[src/rtl/mux_rr_sched.sv]
// Round-robin scheduler for a shared 16:1 single-bit mux: arbitrates req, drives the select,
// bounds grant tenure with a hold counter and returns a registered sample of the selected line.
module mux_rr_sched #(
  parameter int unsigned MAX_HOLD = 8
) (
  input  logic        clk,
  input  logic        rst,
  input  logic [15:0] req,
  input  logic [15:0] mux_inp,
  output logic [3:0]  sel,
  output logic [15:0] gnt,
  output logic        gnt_vld,
  output logic        mux_out,
  output logic        out_vld
);

  typedef enum logic [0:0] {StIdle, StGrant} state_e;

  state_e      state_q;
  logic [3:0]  sel_q, ptr_q;
  logic [15:0] gnt_q;
  logic        gnt_vld_q, mux_out_q, out_vld_q;
  logic [7:0]  hcnt_q;

  logic [3:0]  base, idx, win;
  logic        found, rel, do_grant;

  // Scanning from sel+1 on release puts the current grantee last in line.
  always_comb begin
    base  = (state_q == StGrant) ? sel_q + 4'd1 : ptr_q;
    found = 1'b0;
    win   = 4'd0;
    idx   = 4'd0;
    for (int i = 0; i < 16; i++) begin
      idx = base + 4'(i);
      if (!found && req[idx]) begin
        found = 1'b1;
        win   = idx;
      end
    end
    rel      = !req[sel_q] || (hcnt_q == 8'(MAX_HOLD));
    do_grant = found && ((state_q == StIdle) || rel);
  end

  always_ff @(posedge clk or posedge rst) begin
    if (rst) begin
      state_q   <= StIdle;
      sel_q     <= 4'd0;
      gnt_q     <= 16'h0;
      gnt_vld_q <= 1'b0;
      mux_out_q <= 1'b0;
      out_vld_q <= 1'b0;
      ptr_q     <= 4'd0;
      hcnt_q    <= 8'd0;
    end else begin
      mux_out_q <= gnt_vld_q & mux_inp[sel_q];
      out_vld_q <= gnt_vld_q;
      if (do_grant) begin
        state_q   <= StGrant;
        sel_q     <= win;
        gnt_q     <= 16'h1 << win;
        gnt_vld_q <= 1'b1;
        hcnt_q    <= 8'd1;
        ptr_q     <= win + 4'd1;
      end else if (state_q == StGrant) begin
        if (rel) begin
          // sel keeps the last grantee while idle.
          state_q   <= StIdle;
          gnt_q     <= 16'h0;
          gnt_vld_q <= 1'b0;
        end else begin
          hcnt_q <= hcnt_q + 8'd1;
        end
      end
    end
  end

  assign sel     = sel_q;
  assign gnt     = gnt_q;
  assign gnt_vld = gnt_vld_q;
  assign mux_out = mux_out_q;
  assign out_vld = out_vld_q;

endmodule

[config.mk]
export PLATFORM = asap7
export DESIGN_NAME = mux_rr_sched
export DESIGN_NICKNAME = d
export VERILOG_FILES = /design/src/rtl/mux_rr_sched.sv
export SDC_FILE = /design/constraint.sdc
export NUM_CORES = 1
export LEC_CHECK = 0
export BUFFER_PORTS_ARGS = -buffer_cell BUFx2_ASAP7_75t_R
export CAP_MARGIN = 10
export CORE_MARGIN = 1.2
export CORE_UTILIZATION = 55
export CORNER = WC
export CTS_CLUSTER_SIZE = 28
export DETAILED_ROUTE_END_ITERATION = 7
export GPL_TIMING_DRIVEN = 1
export MAX_ROUTING_LAYER = M5
export PLACE_DENSITY = 0.77
export SETUP_SLACK_MARGIN = 20.0
export SYNTH_ARGS = -nofsm -noshare
export SYNTH_HDL_FRONTEND = slang
export SYNTH_SLANG_ARGS = --single-unit
[constraint.sdc]
# times in ps, capacitances in fF
create_clock -name clk -period 1740 [get_ports clk]
set_clock_uncertainty 5 [all_clocks]
set_input_delay 348 -clock clk [delete_from_list [all_inputs] [get_ports clk]]
set_output_delay 348 -clock clk [all_outputs]
set_load 1 [all_outputs]
[asap7_excerpts/config.mk]
# Some lines of asap7/config.mk
# A value set with ?= is a default, which the design's own settings replace.
export DONT_USE_CELLS          = *x1p*_ASAP7* *xp*_ASAP7*
export DONT_USE_CELLS          += SDF* ICG*
export IO_PLACER_H             ?= M4
export IO_PLACER_V             ?= M5
export PLACE_DENSITY ?= 0.60
export MIN_ROUTING_LAYER       ?= M2
export MIN_CLK_ROUTING_LAYER   ?= M4
export MAX_ROUTING_LAYER       ?= M7
[asap7_excerpts/tech.lef]
# Some lines of asap7/lef/asap7_tech_1x_201209.lef
LAYER M2
  TYPE ROUTING ;
  DIRECTION HORIZONTAL ;
  WIDTH 0.018 ;
  PITCH 0.045 0.036 ;
END M2
LAYER M3
  TYPE ROUTING ;
  DIRECTION VERTICAL ;
  PITCH 0.036 ;
  WIDTH 0.018 ;
END M3
LAYER M4
  TYPE ROUTING ;
  DIRECTION HORIZONTAL ;
  PITCH 0.048 ;
  WIDTH 0.024 ;
END M4
LAYER M5
  TYPE ROUTING ;
  DIRECTION VERTICAL ;
  PITCH 0.048 ;
  WIDTH 0.024 ;
END M5
LAYER M6
  TYPE ROUTING ;
  DIRECTION HORIZONTAL ;
  PITCH 0.064 ;
  WIDTH 0.032 ;
END M6
LAYER M7
  TYPE ROUTING ;
  DIRECTION VERTICAL ;
  PITCH 0.064 ;
  WIDTH 0.032 ;
  TYPE ROUTING ;
  DIRECTION VERTICAL ;
END M7
# Some lines of asap7/lef/asap7sc7p5t_28_R_1x_220121a.lef
SITE asap7sc7p5t
  CLASS CORE ;
  SIZE 0.054 BY 0.270 ;
END asap7sc7p5t
[asap7_excerpts/setRC.tcl]
# Some lines of asap7/setRC.tcl
# Resistance in kohm and capacitance in fF, per um of wire. Final timing uses extracted values instead.
set_layer_rc -layer M2 -resistance 4.62311E-02 -capacitance 1.84542E-01
set_layer_rc -layer M3 -resistance 3.63251E-02 -capacitance 1.53955E-01
set_layer_rc -layer M4 -resistance 2.03083E-02 -capacitance 1.89434E-01
set_layer_rc -layer M5 -resistance 1.93005E-02 -capacitance 1.71593E-01
set_layer_rc -layer M6 -resistance 1.18619E-02 -capacitance 1.76146E-01
set_layer_rc -layer M7 -resistance 1.25311E-02 -capacitance 1.47030E-01
set_wire_rc -signal -resistance 3.23151E-02 -capacitance 1.73323E-01
set_wire_rc -clock -resistance 5.13971E-02 -capacitance 1.44549E-01
[asap7_excerpts/cells.lib]
/* Excerpt of the cell library that the flow read, with its values unchanged. Cells: for some kinds
   of gate, the type with the most instances after synthesis (run 1). It also covers part of the
   worst setup path after layout (run 1). Delay tables are given for some arcs of that path. Units
   and nominal conditions, the same in each file, are given once. Everything else is left out. */
/* asap7/lib/NLDM/asap7sc7p5t_INVBUF_RVT_SS_nldm_220122.lib.gz */
library (asap7sc7p5t_INVBUF_RVT_SS_nldm_211120) {
  delay_model : table_lookup;
  capacitive_load_unit (1,ff);
  leakage_power_unit : "1pW";
  time_unit : "1ps";
  voltage_unit : "1V";
  input_threshold_pct_fall : 50;
  input_threshold_pct_rise : 50;
  nom_temperature : 100;
  nom_voltage : 0.63;
  output_threshold_pct_fall : 50;
  output_threshold_pct_rise : 50;
  slew_lower_threshold_pct_fall : 10;
  slew_lower_threshold_pct_rise : 10;
  slew_upper_threshold_pct_fall : 90;
  slew_upper_threshold_pct_rise : 90;
  operating_conditions (PVT_0P63V_100C) {
    process : 1;
    temperature : 100;
    voltage : 0.63;
  }
  cell (INVx1_ASAP7_75t_R) {
    area : 0.04374;
    leakage_power () {
      value : 707.158;
    }
    pin (Y) {
      direction : output;
      function : "!A";
      max_capacitance : 46.08;
    }
    pin (A) {
      direction : input;
      capacitance : 0.578766;
      rise_capacitance : 0.578766;
      fall_capacitance : 0.578112;
    }
  }
}
/* asap7/lib/NLDM/asap7sc7p5t_OA_RVT_SS_nldm_211120.lib.gz */
library (asap7sc7p5t_OA_RVT_SS_nldm_211120) {
  cell (OA21x2_ASAP7_75t_R) {
    area : 0.10206;
    leakage_power () {
      value : 2495.68;
    }
    pin (Y) {
      direction : output;
      function : "(A1 * B) + (A2 * B)";
      max_capacitance : 92.16;
    }
    pin (A1) {
      direction : input;
      capacitance : 0.513005;
      rise_capacitance : 0.508331;
      fall_capacitance : 0.513005;
    }
    pin (A2) {
      direction : input;
      capacitance : 0.542924;
      rise_capacitance : 0.542924;
      fall_capacitance : 0.542145;
    }
    pin (B) {
      direction : input;
      capacitance : 0.531608;
      rise_capacitance : 0.531608;
      fall_capacitance : 0.525547;
    }
  }
}
/* asap7/lib/NLDM/asap7sc7p5t_SIMPLE_RVT_SS_nldm_211120.lib.gz */
library (asap7sc7p5t_SIMPLE_RVT_SS_nldm_211120) {
  lu_table_template (delay_template_7x7_x1) {
    variable_1 : input_net_transition;
    variable_2 : total_output_net_capacitance;
  }
  cell (AND2x2_ASAP7_75t_R) {
    area : 0.08748;
    leakage_power () {
      value : 2258.46;
    }
    pin (Y) {
      direction : output;
      function : "(A * B)";
      max_capacitance : 92.16;
      timing () {
        related_pin : "B";
        timing_sense : positive_unate;
        timing_type : combinational;
        cell_fall (delay_template_7x7_x1) {
          index_1 ("5, 10, 20, 40, 80, 160, 320");
          index_2 ("1.44, 2.88, 5.76, 11.52, 23.04, 46.08, 92.16");
          values ( \
            "28.4799, 33.1928, 41.1152, 55.6228, 83.7529, 139.663, 251.243", \
            "30.1334, 34.8366, 42.7967, 57.3146, 85.4659, 141.352, 252.937", \
            "33.7086, 38.4094, 46.3877, 60.9097, 89.1309, 145.002, 256.54", \
            "40.9098, 45.5245, 53.4123, 67.8477, 96.0312, 151.862, 263.44", \
            "52.0512, 57.0897, 65.2995, 79.9126, 107.983, 163.351, 274.894", \
            "67.3305, 72.7524, 81.4372, 96.4364, 124.595, 180.207, 290.629", \
            "87.5312, 93.6967, 103.125, 118.586, 147.11, 203.057, 314.595" \
          );
        }
      }
    }
    pin (A) {
      direction : input;
      capacitance : 0.447496;
      rise_capacitance : 0.447496;
      fall_capacitance : 0.437154;
    }
    pin (B) {
      direction : input;
      capacitance : 0.490388;
      rise_capacitance : 0.489888;
      fall_capacitance : 0.490388;
    }
  }
  cell (OR3x1_ASAP7_75t_R) {
    area : 0.08748;
    leakage_power () {
      value : 1201.74;
    }
    pin (Y) {
      direction : output;
      function : "(A) + (B) + (C)";
      max_capacitance : 46.08;
    }
    pin (A) {
      direction : input;
      capacitance : 0.549179;
      rise_capacitance : 0.549179;
      fall_capacitance : 0.548439;
    }
    pin (B) {
      direction : input;
      capacitance : 0.510903;
      rise_capacitance : 0.504309;
      fall_capacitance : 0.510903;
    }
    pin (C) {
      direction : input;
      capacitance : 0.511424;
      rise_capacitance : 0.50249;
      fall_capacitance : 0.511424;
    }
  }
  cell (OR4x1_ASAP7_75t_R) {
    area : 0.10206;
    pin (Y) {
      direction : output;
      function : "(A) + (B) + (C) + (D)";
      max_capacitance : 46.08;
      timing () {
        related_pin : "A";
        timing_sense : positive_unate;
        timing_type : combinational;
        cell_fall (delay_template_7x7_x1) {
          index_1 ("5, 10, 20, 40, 80, 160, 320");
          index_2 ("0.72, 1.44, 2.88, 5.76, 11.52, 23.04, 46.08");
          values ( \
            "50.1902, 56.5222, 66.5801, 83.3008, 112.865, 169.198, 280.721", \
            "50.6596, 56.9817, 67.0799, 83.7848, 113.391, 169.679, 281.2", \
            "52.3696, 58.6737, 68.78, 85.5284, 115.071, 171.416, 282.938", \
            "57.2389, 63.5329, 73.6193, 90.342, 119.919, 176.262, 287.793", \
            "67.2633, 73.7112, 83.9587, 100.724, 130.36, 186.675, 298.191", \
            "81.4114, 87.9599, 98.5347, 115.88, 146.335, 202.887, 314.39", \
            "102.339, 109.308, 120.295, 138.114, 168.306, 225.757, 337.953" \
          );
        }
      }
    }
    pin (A) {
      direction : input;
      capacitance : 0.553988;
      rise_capacitance : 0.553988;
      fall_capacitance : 0.55117;
    }
    pin (B) {
      direction : input;
      capacitance : 0.50988;
      rise_capacitance : 0.503481;
      fall_capacitance : 0.50988;
    }
    pin (C) {
      direction : input;
      capacitance : 0.505853;
      rise_capacitance : 0.497947;
      fall_capacitance : 0.505853;
    }
    pin (D) {
      direction : input;
      capacitance : 0.524946;
      rise_capacitance : 0.515291;
      fall_capacitance : 0.524946;
    }
  }
}
# Cells and area after synthesis (run 1), for the excerpt's cell types
# synth_cell_usage
lib_cell,count,area_um2
OR3x1,55,4.811
AND2x2,49,4.287
INVx1,46,2.012
OA21x2,44,4.491
OR4x1,8,0.816
types not in the excerpt (42),381,51.292
all cells,583,67.710

# Slew, load and delay along the final worst setup path (run 1)
# With extracted wires. A load is pins plus wire; the timer also models wire resistance, so a delay can differ from the table's value at that load.
# layout_path_start
path_kind,register -> register
launch_clk_at_ps,79.6
# layout_path_arcs
lib_cell,pins,edge_in_out,input_wire_delay_ps,input_transition_ps,fanout,load_fF,arc_delay_ps
DFFASRHQNx1,CLK->QN,rise->fall,0.0,33.2,19,12.97,172.4
XOR2x2,A->Y,fall->fall,3.9,162.2,10,6.33,94.7
OAI21x1,A2->Y,fall->rise,0.3,47.4,26,19.06,139.4
AO21x1,B->Y,rise->rise,2.2,295.1,3,3.93,83.6
XNOR2x2,B->Y,rise->fall,1.2,66.0,4,3.75,74.5
OA21x2,B->Y,fall->fall,0.3,31.8,2,1.41,34.3
OR4x1,A->Y,fall->fall,0.2,17.7,4,2.60,66.2
OR5x1,C->Y,fall->fall,0.5,42.5,10,6.45,113.5
OR4x1,B->Y,fall->fall,1.2,86.7,9,5.69,101.5
AND2x2,B->Y,fall->fall,1.1,74.7,14,12.84,80.8
OA21x2,B->Y,fall->fall,1.1,75.6,5,3.26,52.1
AND4x1,D->Y,fall->fall,0.1,27.3,2,1.64,36.4
AOI221x1,C->Y,fall->rise,0.1,23.2,1,0.56,21.8
# layout_capture
arrival_time_ps,1162.9
t_required_ps,1783.5
slack_ps,620.5

==> results of run 1 <==
flip-flops by register name, indices dropped and copies added (netlist names):
register  cells
sel           4
hcnt_q        8
state_q       1
gnt          16
mux_out       1
gnt_vld       1
out_vld       1
ptr_q         4
per-stage QoR:
stage / setup WS (ps) / util (%) / hold WS, ps
2_1_floorplan: 689.0 / - / 74.80
3_3_place_gp: 605.4 / 61.29 / 74.09
3_5_place_dp: 593.0 / 61.29 / 76.66
4_1_cts: 632.2 / 62.14 / 76.45
5_1_grt: 592.7 / 62.14 / 78.29
6_report: 620.5 / 62.14 / 75.49
Yosys cell counts, types with 4 or more instances:
library cell,number,area [um2]
OAI21x1_ASAP7_75t_R,16,1.866
AND3x1_ASAP7_75t_R,43,3.762
DFFASRHQNx1_ASAP7_75t_R,36,13.65
BUFx6f_ASAP7_75t_R,6,0.8748
OAI22x1_ASAP7_75t_R,8,1.166
AOI22x1_ASAP7_75t_R,4,0.5832
OR3x1_ASAP7_75t_R,55,4.811
XNOR2x2_ASAP7_75t_R,14,2.245
AOI21x1_ASAP7_75t_R,15,1.750
INVx1_ASAP7_75t_R,46,2.012
NAND2x1_ASAP7_75t_R,35,3.062
AO32x1_ASAP7_75t_R,10,1.166
OR2x2_ASAP7_75t_R,18,1.575
OR4x1_ASAP7_75t_R,8,0.8165
BUFx3_ASAP7_75t_R,6,0.5249
NOR2x1_ASAP7_75t_R,12,1.050
OA21x2_ASAP7_75t_R,44,4.491
AND2x2_ASAP7_75t_R,49,4.287
OA211x2_ASAP7_75t_R,36,4.199
AO21x1_ASAP7_75t_R,40,3.499
OR5x1_ASAP7_75t_R,6,0.6998
AO221x1_ASAP7_75t_R,7,1.021
AND4x1_ASAP7_75t_R,8,0.8165
BUFx2_ASAP7_75t_R,19,1.385
AND5x1_ASAP7_75t_R,8,0.9331
worst max path at each step:
stage,startpoint,endpoint,slack (ps)
after global routing,sel[0],hcnt_q[5],593
after global placement,req[6],ptr_q[3],605
after CTS,sel[0],hcnt_q[5],632
final,sel[0],ptr_q[3],621
after detailed placement,req[6],ptr_q[3],593
after floorplan,req[6],gnt[14],689
cell families (layout without fill, tap and decap cells):
family / after synthesis / in the layout / share of synthesized area [%]
DFF: 36 / 36 / 20.16
xor gates and xnor gates: 18 / 18 / 4.328
and+or+nand+nor: 252 / 252 / 34.50
buffers and inverters: 80 / 114 / 7.472
AOI/OAI and AO/OA: 196 / 196 / 33.48
other: 1 / 36 / 0.06460
layout make-up:
class	count	area share (%)
inverter	48	2.938
timing repair buffer	58	5.719
tap	80	3.155
clock inverter	1	0.1380
tie	36	2.130
sequential	36	18.46
multi-input combinational	466	66.22
clock buffer	7	1.242
layer usage:
metal	up-vias	routed length (um)	global-route usage, %
M1	2243	-	-
M2	3222	596	24.73
M3	484	799	21.71
M4	40	204	3.018
M5	0	31	1.373
M6	0	0	-
M7	-	0	-
worst register-to-register path, stage by stage (launching register included):
cell                     delay, ps
DFFASRHQNx1_ASAP7_75t_R        172
XOR2x2_ASAP7_75t_R              99
OAI21x1_ASAP7_75t_R            140
AO21x1_ASAP7_75t_R              86
XNOR2x2_ASAP7_75t_R             76
OA21x2_ASAP7_75t_R              35
OR4x1_ASAP7_75t_R               66
OR5x1_ASAP7_75t_R              114
OR4x1_ASAP7_75t_R              103
AND2x2_ASAP7_75t_R              82
OA21x2_ASAP7_75t_R              53
AND4x1_ASAP7_75t_R              37
AOI221x1_ASAP7_75t_R            22
==> reports/metrics.cfg, run 1 <==
[run_status]
status = finished, final reports clean

[critical_path]
launch_instance_of_the_worst_register_to_register_path = sel[0]
path_depth = 12
endpoint_kind = register
crit_path_max_incr_delay_ps = 172
critical_path_arrival_ps = 1163
timing.critical_path.slowest_stage_cell = DFFASRHQNx1_ASAP7_75t_R
worst-r2r-cell-count = 12
crit_path_cell_trace = XOR2x2 -> OAI21x1 -> AO21x1 -> XNOR2x2 -> OA21x2 -> OR4x1 -> OR5x1 -> OR4x1 -> AND2x2 -> OA21x2 -> AND4x1 -> AOI221x1
ff2ff_setup_slack_ps = 621
crit_type = reg -> reg
worst-path-buf-inv = 0
cpLargestDelayFamily = simple AND/OR/NAND/NOR gates
path_max_fanout = 26
crit_path_start_kind = register
worst-endpoint-required_ps = 1783
worst_r2r_endpoint = ptr_q[3]

[timing]
timing.final.crit_period_ps = 1119
timing.max_slew.rel_slack_pct = 7.654
final-max-slew-violation-count = 0
totalNegativeSetupSlack_ps = 0
rsz0062_at_grt = false
final.period_utilization_pct = 64.34
finalSetupViolCount = 0
worst_slew_pin_slew_ps = 295.5
hold_viol_final = 0
max_freq_ghz = 0.8933

[yosys]
yosys_warning_count = 1
synth_top_flop_cell = DFFASRHQNx1_ASAP7_75t_R
gate_count_of_the_mapped_netlist = 583
synth-seq-cells = 36
synth-async-reset-ratio_pct = 100.0
mean_area_per_synthesized_cell_um2 = 0.1161
synth_sequential_area_ratio_pct = 20.16
syn-cell-area_um2 = 67.71
ys_types = 47

[final_layout]
fillCellCount = 671
final_common_cell = BUFx2_ASAP7_75t_R
antennaDiodeCount = 0
stdcell_area_um2 = 73.94
sequential_cell_area_um2 = 13.65
syn_to_layout_area_delta_pct = 9.194
fin_nets = 685
drive_gt1_share_pct = 37.88
multi_input_area_um2 = 48.96
final_cell_mix = BUFx2_ASAP7_75t_R, OR3x1_ASAP7_75t_R, AND2x2_ASAP7_75t_R, INVx1_ASAP7_75t_R, OA21x2_ASAP7_75t_R
finalNonFillerCells = 732

[place]
place_inst = 724
placed_area_um2 = 72.91
port_buffers = 56
detailedPlacementHpwl_um = 1328
globalplace.congestion = 0.7844

[clock_network]
clock_path_buffers = 2
post_cts_setup_buffer_count = 0
cts_resizes = 0
cts_tree = built
clk_transition_reported_paths_ps = 33
root_buffer = BUFx4_ASAP7_75t_R
tritoncts_num_sinks = 36
clk_latency_ps = 80
cts_max_level = 2
hold_buffers = 0
number_of_buffers_created_by_cts = 5

[global_route]
first_global_vias = 5260
globalRoute.totalOverflow = 0
grt_use_total_pct = 13.68
grt_max_degree = 37
first_pass_grt_wire_length_um = 2535

[floorplanning]
pin_count = 57
num_rows = 40
design.core.area_um2 = 119.0
die_area_um2 = 182.1
fp.dieH_um = 13.50
die_width_um = 13.50
initial_core_util_pct = 56.91

[hold_path]
worst_hold_path.num_cells = 1
type_of_the_tightest_min_delay_check = reg -> reg
worstHoldStart = gnt_vld
worstHoldEndpoint = out_vld

[route]
total_iterations_of_the_first_detailed_routing_run = 4
number_of_vias_after_detailed_routing = 5989
antenna_left = 0
final_routed_wire_length_divided_by_cell_count_um = 2.230
finalWirelength_um = 1632
drc = 0
ratio_of_routed_vias_to_standard_cells = 8.182
detailed_router_s_first_iteration_violation_count = 171

[job]
max_cap_violations = 0

Power of run 1 is left out: the tool's default activity adds up to more than one toggle a clock period on the data nets, which glitch-free logic cannot reach.
==> run 2, diff against run 1 <==
--- a/config.mk
+++ b/config.mk
@@ -14,7 +14,7 @@
 export DETAILED_ROUTE_END_ITERATION = 7
 export GPL_TIMING_DRIVEN = 1
 export MAX_ROUTING_LAYER = M5
-export PLACE_DENSITY = 0.77
+export PLACE_DENSITY = 0.8
 export SETUP_SLACK_MARGIN = 20.0
 export SYNTH_ARGS = -nofsm -noshare
 export SYNTH_HDL_FRONTEND = slang
==> constraint.sdc (replaced) <==
# times in ps, capacitances in fF
create_clock -name clk -period 900 [get_ports clk]
set_clock_uncertainty 5 [all_clocks]
set_input_delay 180 -clock clk [delete_from_list [all_inputs] [get_ports clk]]
set_output_delay 180 -clock clk [all_outputs]
set_load 1 [all_outputs]
==> run 2 against run 1 <==
Effect of this change: the flow now finishes with violations (negative setup slack); register-to-register slack worse by 620 ps; cell count increased by 17%; via count increased by 14%; critical path type unchanged; worst setup slack lost 620 ps; maximum frequency grew 24%; clock-buffer cell count unchanged; wire length grew 15%; flip-flop and latch count is the same; hold slack got worse by 1.6 ps.
==> reports/metrics.cfg, run 2 (synthesized netlist as in run 1, its figures left out) <==
[run_status]
status = finished with violations
violations = negative setup slack

[timing]
hold_viol_final = 0  ; unchanged
post-route-worst-setup-slack_ps = -2.129  ; -622.7 ps
max_freq_ghz = 1.108  ; +24%
final-max-slew-violation-count = 0  ; unchanged
finalSetupViolCount = 2  ; +2
whs_ps = 73.86  ; -1.636 ps
worst_slew_pin_slew_ps = 234.3  ; -61.20 ps
rsz0062_at_grt = true
timing.max_slew.rel_slack_pct = 26.78  ; +19 points
timing.final.crit_period_ps = 902.1  ; -217.3 ps
final.period_utilization_pct = 100.2  ; +36 points

[place]
detailedPlacementHpwl_um = 1474  ; +11%
globalplace.congestion = 0.7534  ; -4.0%
port_buffers = 56  ; unchanged

[final_layout]
final_cell_mix = BUFx2_ASAP7_75t_R, OR3x1_ASAP7_75t_R, INVx1_ASAP7_75t_R, OA21x2_ASAP7_75t_R, AND2x2_ASAP7_75t_R
max_reg_flops = 16  ; unchanged
drive_gt1_share_pct = 49.10  ; +11 points
syn_to_layout_area_delta_pct = 26.53
fin_nets = 811  ; +18%
final_common_cell = BUFx2_ASAP7_75t_R
antennaDiodeCount = 0  ; unchanged
fillCellCount = 583  ; -13%

[route]
detailed_router_s_first_iteration_violation_count = 259  ; +51%
finalWirelength_um = 1875  ; +15%
number_of_vias_after_detailed_routing = 6813  ; +14%
routed-wl-m4_um = 261  ; +28%
wl_m3_um = 963  ; +21%
final_routed_wire_length_divided_by_cell_count_um = 2.185  ; -2.0%
total_iterations_of_the_first_detailed_routing_run = 4  ; unchanged
drc = 0  ; unchanged
m2Wirelength_um = 601  ; +0.84%
antenna_left = 0  ; unchanged
ratio_of_routed_vias_to_standard_cells = 7.941  ; -2.9%

[critical_path]
crit_path_max_incr_delay_ps = 127  ; -45 ps
critical_path_arrival_ps = 950  ; -213 ps
endpoint_kind = register
path_depth = 13  ; +1
crit_path_start_kind = register
timing.critical_path.slowest_stage_cell = DFFASRHQNx1_ASAP7_75t_R
worst-path-buf-inv = 0  ; unchanged
worst-endpoint-required_ps = 948  ; -835 ps
worst-r2r-cell-count = 13  ; +1
crit_type = reg -> reg
crit_path_cell_trace = NAND2x1 -> OA21x2 -> OA21x2 -> XNOR2x2 -> AND2x4 -> OA21x2 -> OR4x1 -> OR5x1 -> OR5x1 -> AO32x1 -> NAND2x1 -> AND4x1 -> AO21x1
cpLargestDelayFamily = simple AND/OR/NAND/NOR gates
crit_top_cell = OA21x2_ASAP7_75t_R
path_max_fanout = 6  ; -77%

[global_route]
first_global_vias = 5968  ; +13%
grt_use_total_pct = 15.55  ; +1.9 points
first_pass_grt_wire_length_um = 2855  ; +13%
globalRoute.totalOverflow = 0  ; unchanged
grt_max_degree = 37  ; unchanged

[floorplanning]
pin_count = 57  ; unchanged
num_rows = 40  ; unchanged
design.core.area_um2 = 119.0  ; unchanged
fp.dieH_um = 13.50  ; unchanged
die_width_um = 13.50  ; unchanged
initial_core_util_pct = 56.91  ; unchanged
die_area_um2 = 182.1  ; unchanged

[clock_network]
hold_buffers = 0  ; unchanged
root_buffer = BUFx4_ASAP7_75t_R
clock_path_buffers = 2  ; unchanged
number_of_buffers_created_by_cts = 5  ; unchanged
clk_transition_reported_paths_ps = 34  ; about the same
tritoncts_num_sinks = 36  ; unchanged
clk_latency_ps = 80  ; about the same
cts_tree = built
cts_max_level = 2  ; unchanged

[hold_path]
type_of_the_tightest_min_delay_check = reg -> reg
worst_hold_path.num_cells = 1  ; unchanged

[job]
max_cap_violations = 0  ; unchanged

-- run 2: cell types whose count changed in the layout (fill, tap and decap cells not counted), moves of 5 or more --
cell                 delta
BUFx3_ASAP7_75t_R      +14
AND2x2_ASAP7_75t_R      -5
NAND2x1_ASAP7_75t_R     -5
NAND2x2_ASAP7_75t_R     +5
BUFx2_ASAP7_75t_R      +96
AND2x4_ASAP7_75t_R      +5
BUFx6f_ASAP7_75t_R     +14
-- run 2: through the flow --
stage                     setup slack, ps  utilization (%)  area, um2  instances  setup TNS, ps
final                              -2.129            72.01      85.67        858         -3.494
after global routing               -14.45            72.01      85.67        858         -94.57
after CTS                           11.89            70.77      84.20        853              0
after detailed placement           -11.40            68.28      81.24        827         -81.43
after global placement              7.159            68.28      81.24        827              0
after floorplan                    -5.146                -      69.36        618         -31.71
-- run 2: repair_timing --
item                       CTS  global route
gates resized for setup     10            18
pin swaps                   11            13
setup endpoints to repair   28            28
setup buffers               15             5
cloned                       3             0
-- run 2: path summary, 6_finish.rpt --
kind | from | slack, ps | to
setup / recovery | state_q | -2 | gnt[15]
hold / removal | gnt_vld | 74 | out_vld
setup reg to reg | state_q | -2 | gnt[15]
hold reg to reg | gnt_vld | 74 | out_vld
max in group asynchronous | rst | 690 | gnt[5]
min in group asynchronous | rst | 151 | hcnt_q[7]
-- run 2: routing by layer --
metal	vias to the layer above	part of all wire [%]	GRT usage (%)
M7	-	0	-
M6	0	0	-
M3	704	51	25.52
M2	3549	32	27.29
M5	0	2.6	2.273
M4	58	14	2.537
M1	2502	-	-
-- run 2: layout make-up --
type | count | area, um2 | share of cell area, %
well taps | 80 | 2.333 | 2.723
flip-flops and latches | 36 | 13.65 | 15.93
multi-input cells | 468 | 50.42 | 58.85
clock buffers | 7 | 0.9185 | 1.072
inverters | 48 | 2.187 | 2.553
clock inverters | 1 | 0.1021 | 0.1191
repair buffers | 182 | 14.49 | 16.92
tie cells | 36 | 1.575 | 1.838
Power of run 2 is left out for the same reason.
==> run 3, diff against run 2 <==
--- a/config.mk
+++ b/config.mk
@@ -14,7 +14,7 @@
 export DETAILED_ROUTE_END_ITERATION = 7
 export GPL_TIMING_DRIVEN = 1
 export MAX_ROUTING_LAYER = M5
-export PLACE_DENSITY = 0.8
+export PLACE_DENSITY = 0.77
 export SETUP_SLACK_MARGIN = 20.0
 export SYNTH_ARGS = -nofsm -noshare
 export SYNTH_HDL_FRONTEND = slang
==> constraint.sdc (replaced) <==
# times in ps, capacitances in fF
create_clock -name clk -period 1055 [get_ports clk]
set_clock_uncertainty 5 [all_clocks]
set_input_delay 211 -clock clk [delete_from_list [all_inputs] [get_ports clk]]
set_output_delay 211 -clock clk [all_outputs]
set_load 1 [all_outputs]
==> run 3 against run 2 <==
Effect of this change: critical endpoint is now ptr_q[3]; maximum frequency down 9.1%; hold slack improved by 2.6 ps; global-route usage fell by 1.8 points; design area is 13% lower; wire length fell by 12%; worst setup slack improved by 64 ps; the run now ends clean; die area stayed put; non-clock buffer count decreased by 113; first-iteration DRC count down 3.5%; sequential share of layout area is 2.3 points higher.
==> reports/metrics.cfg, run 3 (synthesized netlist as in run 1, its figures left out) <==
[timing]
worst_slew_pin_slew_ps = 231.0  ; -3.296 ps
hold_viol_final = 0  ; unchanged
finalSetupViolCount = 0  ; -2
timing.max_slew.rel_slack_pct = 27.81  ; +1.0 points
timing.final.crit_period_ps = 992.8  ; +90.67 ps
rsz0062_at_grt = false
final-max-slew-violation-count = 0  ; unchanged
max_freq_ghz = 1.007  ; -9.1%
final.period_utilization_pct = 94.10  ; -6.1 points
totalNegativeSetupSlack_ps = 0  ; +3.494 ps

[critical_path]
crit_path_start_kind = register
crit_type = reg -> reg
worst-path-buf-inv = 0  ; unchanged
endpoint_kind = register
timing.critical_path.slowest_stage_cell = DFFASRHQNx1_ASAP7_75t_R
path_max_fanout = 15  ; +9
crit_path_max_incr_delay_ps = 124  ; -3 ps
critical_path_arrival_ps = 1038  ; +88 ps
worst-endpoint-required_ps = 1100  ; +152 ps
cpLargestDelayFamily = simple AND/OR/NAND/NOR gates
crit_path_cell_trace = OR3x1 -> NAND3x2 -> AND2x2 -> XNOR2x2 -> AND3x1 -> OA21x2 -> OR4x1 -> OR5x1 -> OR4x1 -> AND2x4 -> OA21x2 -> AND4x1 -> AOI221x1

[route]
drc = 0  ; unchanged
ratio_of_routed_vias_to_standard_cells = 8.098  ; +2.0%
detailed_router_s_first_iteration_violation_count = 250  ; -3.5%
finalWirelength_um = 1647  ; -12%
final_routed_wire_length_divided_by_cell_count_um = 2.217  ; +1.4%
number_of_vias_after_detailed_routing = 6017  ; -12%
total_iterations_of_the_first_detailed_routing_run = 4  ; unchanged
antenna_left = 0  ; unchanged

[place]
globalplace.congestion = 0.7775  ; +3.2%
place_inst = 731  ; -12%
detailedPlacementHpwl_um = 1350  ; -8.4%
port_buffers = 56  ; unchanged

[job]
max_cap_violations = 0  ; unchanged

[clock_network]
tritoncts_num_sinks = 36  ; unchanged
cts_max_level = 2  ; unchanged
hold_buffers = 0  ; unchanged
clk_latency_ps = 81  ; about the same
clk_transition_reported_paths_ps = 33  ; about the same
cts_tree = built
root_buffer = BUFx4_ASAP7_75t_R
number_of_buffers_created_by_cts = 5  ; unchanged
clock_path_buffers = 2  ; unchanged

[global_route]
grt_max_degree = 37  ; unchanged
globalRoute.totalOverflow = 0  ; unchanged
grt_use_total_pct = 13.74  ; -1.8 points
first_pass_grt_wire_length_um = 2518  ; -12%
first_global_vias = 5159  ; -14%

[final_layout]
fillCellCount = 645  ; +11%
antennaDiodeCount = 0  ; unchanged
drive_gt1_share_pct = 38.91  ; -10 points
final_cell_mix = BUFx2_ASAP7_75t_R, OR3x1_ASAP7_75t_R, AND2x2_ASAP7_75t_R, INVx1_ASAP7_75t_R, OA21x2_ASAP7_75t_R
multi_input_area_um2 = 49.02  ; -2.8%
final_common_cell = BUFx2_ASAP7_75t_R
sequential_cell_area_um2 = 13.65  ; unchanged
fin_nets = 696  ; -14%
syn_to_layout_area_delta_pct = 10.55
max_reg_flops = 16  ; unchanged
post-route-util_pct = 62.92  ; -9.1 points
finalNonFillerCells = 743  ; -13%

[run_status]
status = finished, final reports clean

[floorplanning]
initial_core_util_pct = 56.91  ; unchanged
fp.dieH_um = 13.50  ; unchanged
design.core.area_um2 = 119.0  ; unchanged
die_width_um = 13.50  ; unchanged
die_area_um2 = 182.1  ; unchanged
pin_count = 57  ; unchanged
num_rows = 40  ; unchanged

[hold_path]
type_of_the_tightest_min_delay_check = reg -> reg

## run 3: cell types whose count changed in the layout (fill, tap and decap cells not counted), moves of 3 or more
cell,delta
BUFx3_ASAP7_75t_R,-13
BUFx6f_ASAP7_75t_R,-14
NAND2x2_ASAP7_75t_R,-5
NAND2x1_ASAP7_75t_R,+5
AND2x2_ASAP7_75t_R,+4
AND5x2_ASAP7_75t_R,-3
BUFx2_ASAP7_75t_R,-87
AND2x4_ASAP7_75t_R,-4
AND5x1_ASAP7_75t_R,+3
## run 3: cell type report
cell class                 instances  share of cell area, %
multi-input combinational        466                  65.49
sequential                        36                  18.23
timing repair buffer              69                  6.798
clock inverter                     1                 0.1363
inverter                          48                  2.902
tie                               36                  2.104
clock buffer                       7                  1.227
tap                               80                  3.116
## run 3: per-stage QoR
step	setup slack, ps	hold slack, ps	area, um2
detailed placement	34.63	77.12	73.47
floorplan	141.0	74.80	69.24
global route	39.88	78.56	74.85
CTS	33.98	76.86	74.49
global placement	45.63	75.82	73.47
finish	62.20	76.46	74.85
## run 3: path summary, 6_finish.rpt
path / startpoint / endpoint / slack, ps / depth (start not counted)
hold reg to reg: gnt_vld / out_vld / 76 / 1
setup reg to reg: sel[1] / ptr_q[3] / 62 / 13
hold / removal: gnt_vld / out_vld / 76 / 1
min in group asynchronous: rst / hcnt_q[6] / 178 / 2
setup / recovery: sel[1] / ptr_q[3] / 62 / 13
max in group asynchronous: rst / gnt[11] / 815 / 2
## run 3: what timing repair did
action	in CTS	in global routing
resized for setup	0	2
setup buffers	0	4
setup endpoints to repair	0	17
hold endpoints to repair	0	0
## run 3: worst reg2reg max path, delay by kind of cell (launching register included)
kind / cells / stage delay [ps]
flops: 1 / 124
compound gates: 3 / 113
simple gates: 9 / 637
xor+xnor: 1 / 84
## run 3: routing by layer
layer  GRT usage [%]  vias up  wire length, um
M6                 -        0                0
M1                 -     2266                -
M4             2.931       43              200
M5             1.891        0               39
M3             20.66      440              786
M7                 -        -                0
M2             25.86     3268              620
Power of run 3 is left out for the same reason.
